===== config.mk =====
export PLATFORM = ihp-sg13g2
export DESIGN_NAME = serial_pattern_tx
export DESIGN_NICKNAME = d
export VERILOG_FILES = /design/src/rtl/tx_pkg.sv /design/src/rtl/tick_gen.sv /design/src/rtl/serial_pattern_tx.sv
export SDC_FILE = /design/constraint.sdc
export NUM_CORES = 1
export LEC_CHECK = 0
export ABC_AREA = 1
export BUFFER_PORTS_ARGS = -buffer_cell sg13g2_buf_1
export CORE_AREA = 20 20 83 86
export DETAILED_ROUTE_END_ITERATION = 10
export DIE_AREA = 0 0 103 106
export PLACE_DENSITY = 0.52
export SETUP_SLACK_MARGIN = 0.15
export SLEW_MARGIN = 15
export SYNTH_ARGS = -nofsm -noshare
export SYNTH_HDL_FRONTEND = slang
export SYNTH_SLANG_ARGS = --single-unit

===== constraint.sdc =====
create_clock -name clk_i -period 2.07 [get_ports clk_i]
set_input_delay 0.3105 -clock clk_i [delete_from_list [all_inputs] [get_ports clk_i]]
set_output_delay 0.3105 -clock clk_i [all_outputs]
set_load 0.05 [all_outputs]

===== src/rtl/tx_pkg.sv =====
// Shared types and constants for the serial pattern transmitter.
package tx_pkg;

    typedef enum logic [1:0] {IDLE, SHIFT, DONE} tx_state_t;

    localparam logic X_IDLE = 1'b0;

endpackage


===== src/rtl/tick_gen.sv =====
// Bit-period counter: emits a one-cycle tick every DIV enabled cycles.
module tick_gen #(
    parameter int unsigned DIV = 4
) (
    input  logic clk_i,
    input  logic reset_i,
    input  logic en_i,
    input  logic clr_i,
    output logic tick_o
);

    localparam int unsigned CW = (DIV > 1) ? $clog2(DIV) : 1;
    localparam logic [CW-1:0] CntLast = CW'(DIV - 1);

    logic [CW-1:0] cnt_q, cnt_d;

    assign tick_o = en_i && (cnt_q == CntLast);

    always_comb begin
        cnt_d = cnt_q;
        if (clr_i) begin
            cnt_d = '0;
        end else if (en_i) begin
            cnt_d = tick_o ? '0 : cnt_q + 1'b1;
        end
    end

    always_ff @(posedge clk_i or posedge reset_i) begin
        if (reset_i) begin
            cnt_q <= '0;
        end else begin
            cnt_q <= cnt_d;
        end
    end

endmodule


===== src/rtl/serial_pattern_tx.sv =====
// Serial pattern transmitter: loads a WIDTH-bit pattern and shifts it out MSB first,
// holding each bit for DIV clk cycles, optionally repeating back-to-back.
module serial_pattern_tx
    import tx_pkg::*;
#(
    parameter int unsigned WIDTH = 4,
    parameter int unsigned DIV   = 4
) (
    input  logic                     clk_i,
    input  logic                     reset_i,
    input  logic                     load_valid_i,
    output logic                     load_ready_o,
    input  logic [WIDTH-1:0]         data_i,
    input  logic                     repeat_en_i,
    output logic                     x_o,
    output logic                     busy_o,
    output logic                     done_o,
    output logic [$clog2(WIDTH)-1:0] bit_idx_o
);

    localparam int unsigned IW = $clog2(WIDTH);
    localparam logic [IW-1:0] IdxTop = IW'(WIDTH - 1);

    tx_state_t        state_q, state_d;
    logic [WIDTH-1:0] pat_q, pat_d;
    logic [WIDTH-1:0] shift_q, shift_d;
    logic [IW-1:0]    idx_q, idx_d;
    logic             accept;
    logic             tick;
    logic             last_bit;

    assign accept   = load_valid_i && (state_q == IDLE);
    assign last_bit = tick && (idx_q == '0);

    tick_gen #(
        .DIV (DIV)
    ) u_tick_gen (
        .clk_i   (clk_i),
        .reset_i (reset_i),
        .en_i    (state_q == SHIFT),
        .clr_i   (accept),
        .tick_o  (tick)
    );

    always_ff @(posedge clk_i or posedge reset_i) begin
        if (reset_i) begin
            state_q <= IDLE;
        end else begin
            state_q <= state_d;
        end
    end

    always_comb begin
        state_d = state_q;
        unique case (state_q)
            IDLE:    if (accept) state_d = SHIFT;
            SHIFT:   if (last_bit && !repeat_en_i) state_d = DONE;
            DONE:    state_d = IDLE;
            default: state_d = IDLE;
        endcase
    end

    always_comb begin
        load_ready_o = 1'b0;
        busy_o       = 1'b0;
        done_o       = 1'b0;
        x_o          = X_IDLE;
        unique case (state_q)
            IDLE:  load_ready_o = 1'b1;
            SHIFT: begin
                busy_o = 1'b1;
                x_o    = shift_q[WIDTH-1];
            end
            DONE:  done_o = 1'b1;
            default: ;
        endcase
    end

    // Final tick always reloads; on a non-repeated frame the reload just parks idx at the top.
    always_comb begin
        pat_d   = pat_q;
        shift_d = shift_q;
        idx_d   = idx_q;
        if (accept) begin
            pat_d   = data_i;
            shift_d = data_i;
            idx_d   = IdxTop;
        end else if (state_q == SHIFT && tick) begin
            if (idx_q != '0) begin
                shift_d = {shift_q[WIDTH-2:0], 1'b0};
                idx_d   = idx_q - 1'b1;
            end else begin
                shift_d = pat_q;
                idx_d   = IdxTop;
            end
        end
    end

    always_ff @(posedge clk_i or posedge reset_i) begin
        if (reset_i) begin
            pat_q   <= '0;
            shift_q <= '0;
            idx_q   <= IdxTop;
        end else begin
            pat_q   <= pat_d;
            shift_q <= shift_d;
            idx_q   <= idx_d;
        end
    end

    assign bit_idx_o = idx_q;

endmodule


===== ihp-sg13g2_excerpts/config.mk =====
# Excerpt of ihp-sg13g2/config.mk
# A value set with ?= is a default, which the design's own settings replace.
export DONT_USE_CELLS += \
sg13g2_lgcp_1 \
sg13g2_sighold \
sg13g2_slgcp_1 \
sg13g2_dfrbp_2
export IO_PLACER_V ?= Metal2
export IO_PLACER_H ?= Metal3
export CORE_MARGIN ?= 17.5
export PLACE_DENSITY ?= 0.65
export MIN_ROUTING_LAYER    ?= Metal2
export MAX_ROUTING_LAYER    ?= Metal5

===== ihp-sg13g2_excerpts/tech.lef =====
# Excerpt of ihp-sg13g2/lef/sg13g2_tech.lef
LAYER Metal2
  TYPE ROUTING ;
  DIRECTION VERTICAL ;
  PITCH 0.48 ;
  WIDTH 0.20 ;
END Metal2
LAYER Metal3
  TYPE ROUTING ;
  DIRECTION HORIZONTAL ;
  PITCH 0.42 ;
  WIDTH 0.20 ;
END Metal3
LAYER Metal4
  TYPE ROUTING ;
  DIRECTION VERTICAL ;
  PITCH 0.48 ;
  WIDTH 0.20 ;
END Metal4
LAYER Metal5
  TYPE ROUTING ;
  DIRECTION HORIZONTAL ;
  PITCH 0.42 ;
  WIDTH 0.20 ;
END Metal5
# Excerpt of ihp-sg13g2/lef/sg13g2_stdcell.lef
SITE CoreSite
  CLASS CORE ;
  SIZE 0.48 BY 3.78 ;
END CoreSite

===== ihp-sg13g2_excerpts/setRC.tcl =====
# Excerpt of ihp-sg13g2/setRC.tcl
# Resistance in kohm and capacitance in pF, per um of wire. Final timing uses extracted values instead.
set_layer_rc -layer Metal2 -resistance 2.53519E-03 -capacitance 1.69121E-04
set_layer_rc -layer Metal3 -resistance 1.54329E-03 -capacitance 1.82832E-04
set_layer_rc -layer Metal4 -resistance 6.31424E-04 -capacitance 1.66454E-04
set_layer_rc -layer Metal5 -resistance 6.84051E-04 -capacitance 8.57431E-05
set_wire_rc -signal -resistance 2.07259E-03 -capacitance 1.73072E-04
set_wire_rc -clock -resistance 2.48603E-03 -capacitance 1.44812E-04

===== ihp-sg13g2_excerpts/cells.lib =====
/* Excerpt of the cell library that the flow read, with its values unchanged. It holds, for a
   selection of cell families, the type with the most total area after synthesis of the first run.
   It also covers part of the worst setup path after layout of the first run. Delay tables are given
   for some arcs of that path. Everything else is left out. */
/* ihp-sg13g2/lib/sg13g2_stdcell_typ_1p20V_25C.lib */
library (sg13g2_stdcell_typ_1p20V_25C) {
  delay_model : table_lookup;
  capacitive_load_unit (1,pf);
  leakage_power_unit : "1pW";
  time_unit : "1ns";
  voltage_unit : "1V";
  nom_temperature : 25;
  nom_voltage : 1.2;
  operating_conditions (sg13g2_stdcell_typ_1p20V_25C) {
    process : 1;
    temperature : 25;
    voltage : 1.2;
  }
  lu_table_template (TIMING_DELAY_7x7ds1) {
    variable_1 : input_net_transition;
    variable_2 : total_output_net_capacitance;
  }
  cell (sg13g2_a21oi_1) {
    area : 9.072;
    cell_leakage_power : 114.477;
    pin (Y) {
      direction : "output";
      function : "!((A1*A2)+B1)";
      max_capacitance : 0.3;
    }
    pin (A1) {
      direction : "input";
      capacitance : 0.00301392;
      rise_capacitance : 0.00298592;
      fall_capacitance : 0.00304192;
    }
    pin (A2) {
      direction : "input";
      capacitance : 0.00304949;
      rise_capacitance : 0.00309582;
      fall_capacitance : 0.00300316;
    }
    pin (B1) {
      direction : "input";
      capacitance : 0.00287829;
      rise_capacitance : 0.0029488;
      fall_capacitance : 0.00280779;
    }
  }
  cell (sg13g2_buf_1) {
    area : 7.2576;
    pin (X) {
      direction : "output";
      function : "A";
      max_capacitance : 0.3;
      timing () {
        related_pin : "A";
        timing_sense : positive_unate;
        timing_type : combinational;
        cell_rise (TIMING_DELAY_7x7ds1) {
          index_1 ("0.0186, 0.0966, 0.174, 0.3294, 0.6408, 1.263, 2.5074");
          index_2 ("0.001, 0.0234, 0.039, 0.0648, 0.108, 0.18, 0.3");
          values ( \
            "0.0497009, 0.115315, 0.158891, 0.230819, 0.350969, 0.551218, 0.884669", \
            "0.0829743, 0.149228, 0.192875, 0.26469, 0.385024, 0.585176, 0.91895", \
            "0.103788, 0.170779, 0.214343, 0.286279, 0.406452, 0.606907, 0.940268", \
            "0.132908, 0.202704, 0.246186, 0.317797, 0.437829, 0.63809, 0.971759", \
            "0.172056, 0.249008, 0.292117, 0.363637, 0.483223, 0.683356, 1.01661", \
            "0.224761, 0.315172, 0.358203, 0.429152, 0.5489, 0.747993, 1.08054", \
            "0.295565, 0.406667, 0.45348, 0.525325, 0.64542, 0.845755, 1.1786" \
          );
        }
      }
    }
    pin (A) {
      direction : "input";
      capacitance : 0.00226339;
      rise_capacitance : 0.00229273;
      fall_capacitance : 0.00223405;
    }
  }
  cell (sg13g2_dfrbpq_1) {
    area : 48.9888;
    cell_leakage_power : 510.516;
    pin (Q) {
      direction : "output";
      function : "IQ";
      max_capacitance : 0.3;
    }
    pin (CLK) {
      direction : "input";
      capacitance : 0.00276968;
      rise_capacitance : 0.00296935;
      fall_capacitance : 0.00253673;
    }
    pin (D) {
      direction : "input";
      capacitance : 0.00141962;
      rise_capacitance : 0.00140953;
      fall_capacitance : 0.00142972;
    }
    pin (RESET_B) {
      direction : "input";
      capacitance : 0.00508666;
      rise_capacitance : 0.00509659;
      fall_capacitance : 0.00507838;
    }
    ff (IQ,IQN) {
      clear : "RESET_B'";
      clocked_on : "CLK";
      next_state : "D";
    }
  }
  cell (sg13g2_inv_1) {
    area : 5.4432;
    cell_leakage_power : 63.0032;
    pin (Y) {
      direction : "output";
      function : "!(A)";
      max_capacitance : 0.3;
    }
    pin (A) {
      direction : "input";
      capacitance : 0.00286745;
      rise_capacitance : 0.0029192;
      fall_capacitance : 0.00281571;
    }
  }
  cell (sg13g2_nand2_1) {
    area : 7.2576;
    cell_leakage_power : 81.2456;
    pin (Y) {
      direction : "output";
      function : "!(A*B)";
      max_capacitance : 0.3;
    }
    pin (A) {
      direction : "input";
      capacitance : 0.00288593;
      rise_capacitance : 0.00292764;
      fall_capacitance : 0.00284422;
    }
    pin (B) {
      direction : "input";
      capacitance : 0.00297812;
      rise_capacitance : 0.00309603;
      fall_capacitance : 0.0028602;
    }
  }
  cell (sg13g2_nand2_2) {
    area : 10.8864;
    pin (Y) {
      direction : "output";
      function : "!(A*B)";
      max_capacitance : 0.6;
      timing () {
        related_pin : "A";
        timing_sense : negative_unate;
        timing_type : combinational;
        cell_fall (TIMING_DELAY_7x7ds1) {
          index_1 ("0.0186, 0.0966, 0.174, 0.3294, 0.6408, 1.263, 2.5074");
          index_2 ("0.001, 0.0468, 0.078, 0.1296, 0.216, 0.36, 0.6");
          values ( \
            "0.027759, 0.128487, 0.194985, 0.3049, 0.488909, 0.795165, 1.30555", \
            "0.0486642, 0.169885, 0.237191, 0.347275, 0.531201, 0.837848, 1.34838", \
            "0.0604594, 0.205843, 0.277278, 0.388975, 0.572965, 0.879277, 1.39052", \
            "0.0763355, 0.262417, 0.345925, 0.467489, 0.655471, 0.962134, 1.4726", \
            "0.099341, 0.346731, 0.452737, 0.598365, 0.809961, 1.12933, 1.64114", \
            "0.131764, 0.467953, 0.607116, 0.796369, 1.05556, 1.42464, 1.97195", \
            "0.178595, 0.631576, 0.82412, 1.07624, 1.41814, 1.88283, 2.53313" \
          );
        }
      }
    }
    pin (A) {
      direction : "input";
      capacitance : 0.00559162;
      rise_capacitance : 0.00568422;
      fall_capacitance : 0.00549903;
    }
    pin (B) {
      direction : "input";
      capacitance : 0.00571313;
      rise_capacitance : 0.00595231;
      fall_capacitance : 0.00547395;
    }
  }
  cell (sg13g2_nor2_1) {
    area : 7.2576;
    cell_leakage_power : 82.9235;
    pin (Y) {
      direction : "output";
      function : "!(A+B)";
      max_capacitance : 0.3;
      timing () {
        related_pin : "B";
        timing_sense : negative_unate;
        timing_type : combinational;
        cell_rise (TIMING_DELAY_7x7ds1) {
          index_1 ("0.0186, 0.0966, 0.174, 0.3294, 0.6408, 1.263, 2.5074");
          index_2 ("0.001, 0.0234, 0.039, 0.0648, 0.108, 0.18, 0.3");
          values ( \
            "0.0354437, 0.167884, 0.257977, 0.406183, 0.654438, 1.06774, 1.75696", \
            "0.0583183, 0.203188, 0.293381, 0.442158, 0.690831, 1.10461, 1.79402", \
            "0.0706742, 0.236449, 0.327929, 0.476635, 0.725244, 1.14, 1.82824", \
            "0.0875366, 0.294866, 0.395804, 0.54924, 0.798443, 1.21217, 1.90141", \
            "0.110238, 0.382659, 0.507416, 0.682432, 0.944948, 1.36212, 2.05097", \
            "0.139966, 0.503209, 0.664244, 0.885028, 1.19355, 1.64636, 2.34522", \
            "0.178398, 0.659607, 0.878351, 1.16965, 1.5666, 2.11326, 2.89652" \
          );
        }
      }
    }
    pin (A) {
      direction : "input";
      capacitance : 0.00304068;
      rise_capacitance : 0.00301218;
      fall_capacitance : 0.00306918;
    }
    pin (B) {
      direction : "input";
      capacitance : 0.00291906;
      rise_capacitance : 0.00299277;
      fall_capacitance : 0.00284534;
    }
  }
}

==> Cells and area after synthesis of the first run, for the excerpt's cell types <==
{ "synth_cell_usage": {"columns": ["cell", "n", "total_area_um2"], "rows": [
  ["dfrbpq_1", 14, 685.8],
  ["nand2_1", 19, 137.9],
  ["nor2_1", 11, 79.8],
  ["a21oi_1", 7, 63.5],
  ["inv_1", 11, 59.9],
  ["nand2_2", 5, 54.4],
  ["types not in the excerpt (9)", 21, 214.1],
  ["total", 88, 1295.5]
]} }

==> Worst setup path after layout of the first run, arc by arc <==
Extracted parasitics: loads include the wires, and delays are computed at the effective capacitance, not at the whole load.
{ "layout_path_start": {"kind": "reg-to-output", "launch_clock_arrival_ns": 0.1714} }
{ "layout_path_arcs": {"columns": ["cell", "arc", "edges", "wire_delay_in_ns", "input_transition_ns", "fanout", "load_pF", "arc_delay_ns", "t_out_ns"], "rows": [
  ["dfrbpq_1", "CLK to Q", "rise to fall", 0.0000, 0.0741, 4, 0.0232, 0.2354, 0.4068],
  ["inv_1", "A to Y", "fall to rise", 0.0002, 0.0774, 2, 0.0098, 0.0672, 0.4742],
  ["nand2_2", "A to Y", "rise to fall", 0.0000, 0.0563, 4, 0.0185, 0.0800, 0.5543],
  ["nor2_1", "B to Y", "fall to rise", 0.0001, 0.0744, 1, 0.0026, 0.0616, 0.6159],
  ["buf_1", "A to X", "rise to rise", 0.0000, 0.0502, 1, 0.0527, 0.2101, 0.8261]
]} }
{ "layout_capture": {"t_arrival_ns": 0.8272, "t_required_ns": 1.7595, "setup_slack_ns": 0.9323} }

==> results of run 1 <==
-- synth_stat cells --
cell type and instances:
nand2_1 19, dfrbpq_1 14, inv_1 11, nor2_1 11, a21oi_1 7, o21ai_1 6
nand2_2 5, nand3_1 3, nor2b_1 3, nand2b_1 2, nor2_2 2, nor3_1 2
buf_8 1, inv_2 1, nor3_2 1
-- state kept, by name, indices dropped and copies added (netlist names) --
register / flops
bit_idx_o: 2
state_q: 2
pat_q: 4
shift_q: 4
u_tick_gen.cnt_q: 2
-- through the flow --
stage	area [µm²]	total power, µW	worst slack [ns]	hold WS, ns	utilization
after floorplan	1300	883	1.11	0.262	-
after global placement	1380	967	0.913	0.277	0.366
after detailed placement	1380	968	0.898	0.282	0.366
after CTS	1410	1050	0.903	0.257	0.373
after global routing	1410	1110	0.817	0.263	0.373
final	1410	1030	0.932	0.264	0.373
-- how the worst max path moves through the flow --
stage	to	slack (ns)	cells past startpoint
finish	x_o	0.93	4
global route	x_o	0.82	4
CTS	x_o	0.90	4
detailed placement	shift_q[0]	0.90	8
global placement	shift_q[0]	0.91	8
floorplan	x_o	1.11	3
-- per-layer routing --
metal   vias to the layer above  GRT usage  wire, µm
Metal1                      320          -         -
Metal3                        6     0.0530      1040
Metal5                        -          0         0
Metal4                        0          0        59
Metal2                      239     0.0722      1060
-- logic make-up after synthesis --
kind of cell	Yosys count	synth area share
AOI/OAI and AO/OA	13	0.0910
buffers and inverters	13	0.0700
DFF	14	0.529
and+or+nand+nor	48	0.310
-- worst reg2reg max path, stage delays in order, from the launching register on --
cell	delay, ns
dfrbpq_1	0.25
nor3_2	0.26
buf_1	0.20
nand2_1	0.09
nand2_1	0.05
nand2_1	0.05
nand2_1	0.04
-- final cells by class --
| cell class | count | share of cell area |
|---|---|---|
| Multi-Input combinational cell | 61 | 0.369 |
| Inverter | 12 | 0.0477 |
| Timing Repair Buffer | 15 | 0.0773 |
| Clock buffer | 3 | 0.0193 |
| Sequential cell | 14 | 0.487 |
-- where the power goes --
group / internal (µW) / total, µW / switching (µW)
clock: 29.2 / 81.9 / 52.5
combinational: 121 / 365 / 244
sequential: 534 / 587 / 52.8
==> run summary, run 1 <==
TritonCTS Buffers - 3
Cell family with most CP delay - buffers and inverters
Register area - 686 µm²
Pleak - 0.147 µW
Max clock buf depth - 2
Seq/Total Area, Yosys - 0.529
Worst Skew - 0.00227 ns
Peak Freq - 879 MHz
Final Hold Fails - 0
DRC viols - 0
Fillers - 270
HP Class - input port to flip-flop
Placed cell count - 102
Post_cts resized - 0
Post-CTS Setup Bufs - 0
CTS HTree Levels - 1
Initial antenna violation count - 0
Most common cell after layout, fill and taps aside - nand2_1
Reg-to-Reg Start - state_q[0]
CTS tree - done
Leading cell types by total area after synthesis - dfrbpq_1 53%, nand2_1 11%, nor2_1 6.2%, a21oi_1 4.9%, inv_1 4.6%
Critical path type - flip-flop to output pin
#FFs+latches synth - 14
Worst path bufs/invs - 2
Area leader, netlist - dfrbpq_1
Post-route minimum period - 1.14 ns
Netlist Area Pre-Place - 1300 µm²
Worst VDD drop - 3210 µV
Worst-path cell chain - inv_1 -> nand2_2 -> nor2_1 -> buf_1
Worst-skew pair later-pin latency - 0.17 ns
Fin crit share - 0.550
Full die area - 10900 µm²
Global-route wire length before repair - 3590 µm
Boundary Pins - 14
Die outline width - 103 µm
Final slew viol count - 0
CTS Sinks - 14
Crit start category - flip-flop
WP data arrival - 0.83 ns
Hold path depth - 2
Register clock-pin slew on the reported worst setup and hold paths - 0.07 ns
Die Ht - 106 µm
Starting DRT DRC Count - 29
WP data required - 1.76 ns
GRT Util Overall - 0.0306
TNS Setup - 0 ns
Layout cell share with drive strength beyond 1 - 0.114
Row cnt - 16
Drt pass-1 iters - 2
Crit-path max FO - 4
Crit end category - output pin
Crit. Startpoint - state_q[1]
Detailed Place HPWL - 1670 µm
Routed len/inst - 20.6 µm
Commonest non-fill, non-tap cells in the layout - 19 x nand2_1, 15 x buf_1, 14 x dfrbpq_1, 11 x inv_1, 11 x nor2_1
Antenna diodes - 0
Largest net degree at the start of global routing - 9
Finish-stage setup viols - 0
Reg2Reg Capture Point - shift_q[0]
Port Buf Inserts - 13
Vias - 565
Syn nets - 96
Global route total overflow - 0
Overall routed net length - 2160 µm
Post-CTS Hold Buffers - 0
Reg2Reg Depth - 6
Max-fanout violation count - 0
Vias per Instance - 5.38
Avg Cell Area, Syn - 14.7 µm²
Vias in the first global route - 621
Status - completed
R2r setup slk - 1.04 ns
Initial Utilization - 0.343
Pwr Density - 734 nW/µm²
Largest stage delay, worst path - 0.24 ns
Final Non-Filler Cells - 105
RSZ-0062 raised after global routing - no
Yosys warnings - 1
CP max stage cell - dfrbpq_1
Worst Hold End - state_q[1]
TAP cells - 0
HP Start - repeat_en_i
Routability cong. - 0.484
Cells after Synth - 88
Multi-input logic area - 519 µm²
Antenna Nets Post-Route - 0
Worst-Margin Slew - 0.260 ns
Distinct cells, synth - 15
Root Driver - buf_2
Top cell type's share of synthesized area - 0.529
Core area - 3770 µm²
Max_cap viols - 0
Fin nets - 115
Area grow syn2layout - 8.68%
Relative max-transition margin - 0.896
No activity file was read; power rests on OpenSTA's default activity.
==> run 2, diff against run 1 <==
Settings changed: ABC_AREA 1 to 0.
Clock period 2.07 ns to 1 ns, I/O delays scaled along.
==> run 2 against run 1 <==
Against the previous run: sequential power increased by 110%; via count is 2.3% lower; critical path depth unchanged; combinational power rose to 2.6 times the previous value; clock power increased by 130%; die area did not move; total power grew 130%; final area up 11%; synthesized cell count shrank 22%; count of clock-buffer cells in the layout rose by 1; worst setup slack lost 0.83 ns; worst hold slack worse by 0.11 ns; largest cell class unchanged.
==> run summary, run 2 <==
HP Class - input port to flip-flop
Vias in the first global route - 553
Yosys warnings - 1
TritonCTS Buffers - 3
Post-CTS Hold Buffers - 0
Placed inst area - 1350 µm²
Fin crit share - 0.894
Multi-input logic area - 528 µm²
Drt pass-1 iters - 4
Top cells by count, synth - 14 x dfrbpq_1, 10 x o21ai_1, 8 x nand2_1
Largest net degree at the start of global routing - 9
Max-fanout violation count - 0
Commonest non-fill, non-tap cells in the layout - 17 x buf_1, 12 x buf_2, 10 x o21ai_1, 10 x dfrbpq_1, 6 x mux2_1
Final slew viol count - 0
Cell family with most CP delay - flip-flops
Fillers - 239
Register clock-pin slew on the reported worst setup and hold paths - 0.08 ns
Finish-stage setup viols - 0
Syn nets - 77
HP Start - data_i[0]
Crit start category - flip-flop
Design area - 1560 µm²
Worst path bufs/invs - 2
Top Registers - pat_q (4), shift_q (4)
Reg2Reg Depth - 7
Global route total overflow - 0
Hold path depth - 3
Initial Utilization - 0.331
TNS Setup - 0 ns
Most common flop cell mapped by yosys - dfrbpq_1
Die outline width - 103 µm
Worst-skew pair later-pin latency - 0.18 ns
Global-route wire length before repair - 3760 µm
Starting DRT DRC Count - 26
Top cell type's share of synthesized area - 0.549
Peak Freq - 1120 MHz
Pre-CTS WS - 0.120 ns
CTS tree - done
Vias - 552
Worst Hold End - pat_q[0]
Post-route worst setup slack - 0.106 ns
Worst Skew - 0.00567 ns
DRT Metal2 WL - 1330 µm
Overall routed net length - 2370 µm
Antenna Nets Post-Route - 0
#FFs+latches synth - 14
Layout cell share with drive strength beyond 1 - 0.310
Crit-path max FO - 4
Largest stage delay, worst path - 0.22 ns
Netlist Area Pre-Place - 1250 µm²
Leading cell types by total area after synthesis - dfrbpq_1 55%, mux2_1 8.7%, o21ai_1 7.3%, nand2_1 4.7%, nand3_1 3.6%
Die Ht - 106 µm
Antenna diodes - 0
CTS Sinks - 14
Max_cap viols - 0
Crit end category - output pin
Critical path type - flip-flop to output pin
Row cnt - 16
Relative max-transition margin - 0.899
Fin nets - 109
Reg2Reg Capture Point - shift_q[0]
Final Hold Fails - 0
Distinct cells, synth - 21
Seq/Total Area, Yosys - 0.549
Boundary Pins - 14
Vias per Instance - 5.52
R2r setup slk - 0.14 ns
WP data required - 0.85 ns
Worst-path cell chain - nand2b_2 -> inv_4 -> and2_1 -> buf_8
Worst VDD drop - 9120 µV
Cells after Synth - 69
WP data arrival - 0.74 ns
Status - completed
Initial antenna violation count - 0
Area grow syn2layout - 24.7%
Root Driver - buf_2
Full die area - 10900 µm²
Port Buf Inserts - 13
Most common cell after layout, fill and taps aside - buf_1
Post-route minimum period - 0.894 ns
Avg Cell Area, Syn - 18.1 µm²
CP max stage cell - dfrbpq_2
RSZ-0062 raised after global routing - yes
Register area - 693 µm²
Detail Route Metal3 WL - 1020 µm
GRT Util Overall - 0.0327
Reg-to-Reg Start - state_q[1]
DRC viols - 0
TAP cells - 0
Routed len/inst - 23.7 µm
Routability cong. - 0.474
Metal4 WL - 21 µm
Area leader, netlist - dfrbpq_1
Max clock buf depth - 2
CTS HTree Levels - 1
Core area - 3770 µm²
Pwr Density - 1520 nW/µm²
Most common cell in the netlist - dfrbpq_1
Pleak - 0.148 µW
Detailed Place HPWL - 1720 µm
Worst-Margin Slew - 0.253 ns
[run 2: per-layer routing]
metal | track usage | vias up | part of all wire
Metal1 | - | 308 | -
Metal2 | 0.0864 | 236 | 0.56
Metal3 | 0.0497 | 8 | 0.43
Metal4 | 0 | 0 | 0.0089
Metal5 | 0 | - | 0
[run 2: stage by stage]
stage,power [µW],instances,utilization,hold WS [ns]
6_report,2370,100,0.413,0.155
5_1_grt,2500,100,0.413,0.146
4_1_cts,2250,95,0.390,0.151
3_5_place_dp,1970,83,0.359,0.279
3_3_place_gp,1970,83,0.359,0.279
2_1_floorplan,1800,69,-,0.257
[run 2: worst max-delay path by stage]
stage	start	to	cells after the start
final	state_q[1]	x_o	4
after global routing	state_q[1]	x_o	4
after CTS	state_q[1]	x_o	4
after detailed placement	state_q[1]	pat_q[0]	5
after global placement	state_q[1]	x_o	4
after floorplan	state_q[0]	pat_q[1]	4
[run 2: what timing repair did]
action,4_1_cts,5_1_grt
setup buffers,8,5
endpoints found under the setup margin,9,17
cloned,0,0
pin swaps,2,5
resized for setup,7,13
[run 2: power by group]
part | total [µW] | switching [µW] | internal [µW]
Sequential | 1210 | 110 | 1100
Combinational | 966 | 532 | 434
Clock | 191 | 119 | 71.8
[run 2: kinds of logic after synthesis]
family | count (synthesis) | synth area share
mux | 6 | 0.0872
compound gates | 13 | 0.100
xor+xnor | 1 | 0.0116
buf+inv | 6 | 0.0451
simple gates | 29 | 0.206
flops | 14 | 0.549
[run 2: worst register-to-register path, stage by stage (launching register included)]
cell	delay (ns)
dfrbpq_2	0.23
nand2b_2	0.11
inv_4	0.03
buf_2	0.08
a22oi_1	0.08
buf_2	0.12
nand2_1	0.07
nand3_1	0.04
[run 2: cell type report]
type | instances | area share
multi-input combinational | 49 | 0.339
inverter | 5 | 0.0210
clock buffer | 4 | 0.0221
timing repair buffer | 28 | 0.172
sequential | 14 | 0.445
==> run 3, diff against run 2 <==
Settings changed: PLACE_DENSITY 0.52 to 0.55, SYNTH_HIERARCHICAL from default to 1.
==> run 3 against run 2 <==
Against the previous run: final cell count rose by 9.0%; count of clock-buffer cells in the layout did not move; register-to-register slack worse by 0.11 ns; sequential power hardly changed.
==> run summary, run 3 <==
HP Start - data_i[0]
Worst-skew pair later-pin latency - 0.18 ns
Root Driver - buf_2
Max-fanout violation count - 0
Core area - 3770 µm²
Port Buf Inserts - 13
CTS Sinks - 14
Final slew viol count - 0
Status - completed
Global route total overflow - 0
Worst VDD drop - 9630 µV
TritonCTS Buffers - 3
CTS HTree Levels - 1
Reg2Reg Capture Point - bit_idx_o[1]
Top cells by count, synth - 14 x dfrbpq_1, 9 x inv_1, 9 x mux2_1, 9 x nand2b_1, 6 x nor2_1
Die outline width - 103 µm
Leading cell types by total area after synthesis - dfrbpq_1 50%, mux2_1 12%, nand2b_1 6.0%, inv_1 3.6%, nor2_1 3.2%
Detailed Place HPWL - 1870 µm
RSZ-0062 raised after global routing - yes
Crit-path max FO - 5
Antenna Nets Post-Route - 0
Post-CTS Hold Buffers - 0
Area grow syn2layout - 25.9%
Cells after Synth - 81
Initial antenna violation count - 0
Critical path type - flip-flop to flip-flop
Routability cong. - 0.473
Syn nets - 89
Layout cell share with drive strength beyond 1 - 0.275
Pwr Density - 1450 nW/µm²
#FFs+latches synth - 14
Vias per Instance - 5.51
Fin nets - 118
Vias in the first global route - 631
Peak Freq - 1030 MHz
Avg Cell Area, Syn - 16.8 µm²
Max_cap viols - 0
Top Registers - pat_q (4), shift_q (4)
Distinct cells, synth - 20
Final Non-Filler Cells - 109
Boundary Pins - 14
Area leader, netlist - dfrbpq_1
Die Ht - 106 µm
Most common flop cell mapped by yosys - dfrbpq_1
Worst-Margin Slew - 0.246 ns
TNS Setup - 0 ns
Row cnt - 16
Pleak - 0.138 µW
DRC viols - 0
Final Util - 0.455
Pre-CTS WS - 0.0474 ns
Overall routed net length - 2590 µm
Multi-input logic area - 651 µm²
Starting DRT DRC Count - 21
Max clock buf depth - 2
WP data required - 1.08 ns
Relative max-transition margin - 0.902
GRT Util Overall - 0.0354
Placed inst area - 1560 µm²
Full die area - 10900 µm²
Routed len/inst - 23.8 µm
Register area - 689 µm²
R2r setup slk - 0.03 ns
Top cell type's share of synthesized area - 0.503
Crit end category - flip-flop
Vias - 601
Seq/Total Area, Yosys - 0.503
CTS tree - done
WP data arrival - 1.05 ns
Yosys warnings - 4
Netlist Area Pre-Place - 1360 µm²
Final Hold Fails - 0
Crit start category - flip-flop
Fillers - 236
Most common cell after layout, fill and taps aside - buf_1
Worst Skew - 0.00181 ns
Global-route wire length before repair - 4080 µm
Placed cell count - 99
Antenna diodes - 0
Hold path depth - 3
Worst Hold End - pat_q[0]
TAP cells - 0
Post-route minimum period - 0.968 ns
Reg2Reg Depth - 7
Most common cell in the netlist - dfrbpq_1
Register clock-pin slew on the reported worst setup and hold paths - 0.08 ns
Fin crit share - 0.968
Commonest non-fill, non-tap cells in the layout - 16 x buf_1, 12 x dfrbpq_1, 9 x mux2_1, 9 x nand2b_1, 8 x inv_1
Drt pass-1 iters - 4
Post-route worst setup slack - 0.0323 ns
Reg-to-Reg Start - state_q[0]
Finish-stage setup viols - 0
HP Class - input port to flip-flop
Largest net degree at the start of global routing - 9
Design area - 1720 µm²
Initial Utilization - 0.362
## run 3: changes by cell type in the layout (fill, tap and decap cells not counted), moves of 4 or more
cell / change
o21ai_1: -6
buf_2: -6
inv_1: +4
nand2b_1: +8
## run 3: kinds of logic after synthesis
family / share of synthesized area
mux: 0.120
simple gates: 0.238
xor+xnor: 0.0213
compound gates: 0.0717
buf+inv: 0.0465
flops: 0.503
## run 3: repair_timing
action,4_1_cts,5_1_grt
setup buffers,4,2
gates resized for setup,8,9
pin swaps,4,2
endpoints found under the setup margin,12,15
## run 3: worst max-delay path by stage
stage	cells past startpoint	slack [ns]	endpoint	startpoint
2_1_floorplan	7	-0.17	bit_idx_o[1]	state_q[0]
4_1_cts	4	0.03	x_o	state_q[0]
5_1_grt	7	-0.03	bit_idx_o[1]	state_q[0]
6_report	7	0.03	bit_idx_o[1]	state_q[0]
3_5_place_dp	7	0.05	shift_q[2]	state_q[0]
3_3_place_gp	7	0.07	bit_idx_o[1]	state_q[0]
## run 3: power by group
part	internal (µW)	switching, µW
Clock	71.8	122
Sequential	1080	94.4
Combinational	593	522
## run 3: cell type report
cell class	instances	share of cell area
Inverter	9	0.0296
Clock buffer	4	0.0201
Sequential cell	14	0.401
Timing Repair Buffer	25	0.170
Multi-Input combinational cell	57	0.379
## run 3: worst max-delay path, stage by stage, from the launching register on
cell and delay (ns):
dfrbpq_2 0.21, nor2b_2 0.10, and2_1 0.10, and2_2 0.15, nand2_2 0.06, mux2_1 0.13, a22oi_1 0.08, inv_1 0.04
## run 3: routing by layer
layer   vias to the layer above  global-route usage  routed length, µm
Metal3                       10              0.0533               1080
Metal1                      332                   -                  -
Metal5                        -                   0                  0
Metal4                        0                   0                 50
Metal2                      259              0.0943               1460
## run 3: stage by stage
stage	total power [µW]	hold slack [ns]
final	2490	0.143
after global routing	2620	0.144
after global placement	2160	0.290
after CTS	2430	0.131
after floorplan	1910	0.266
after detailed placement	2180	0.294
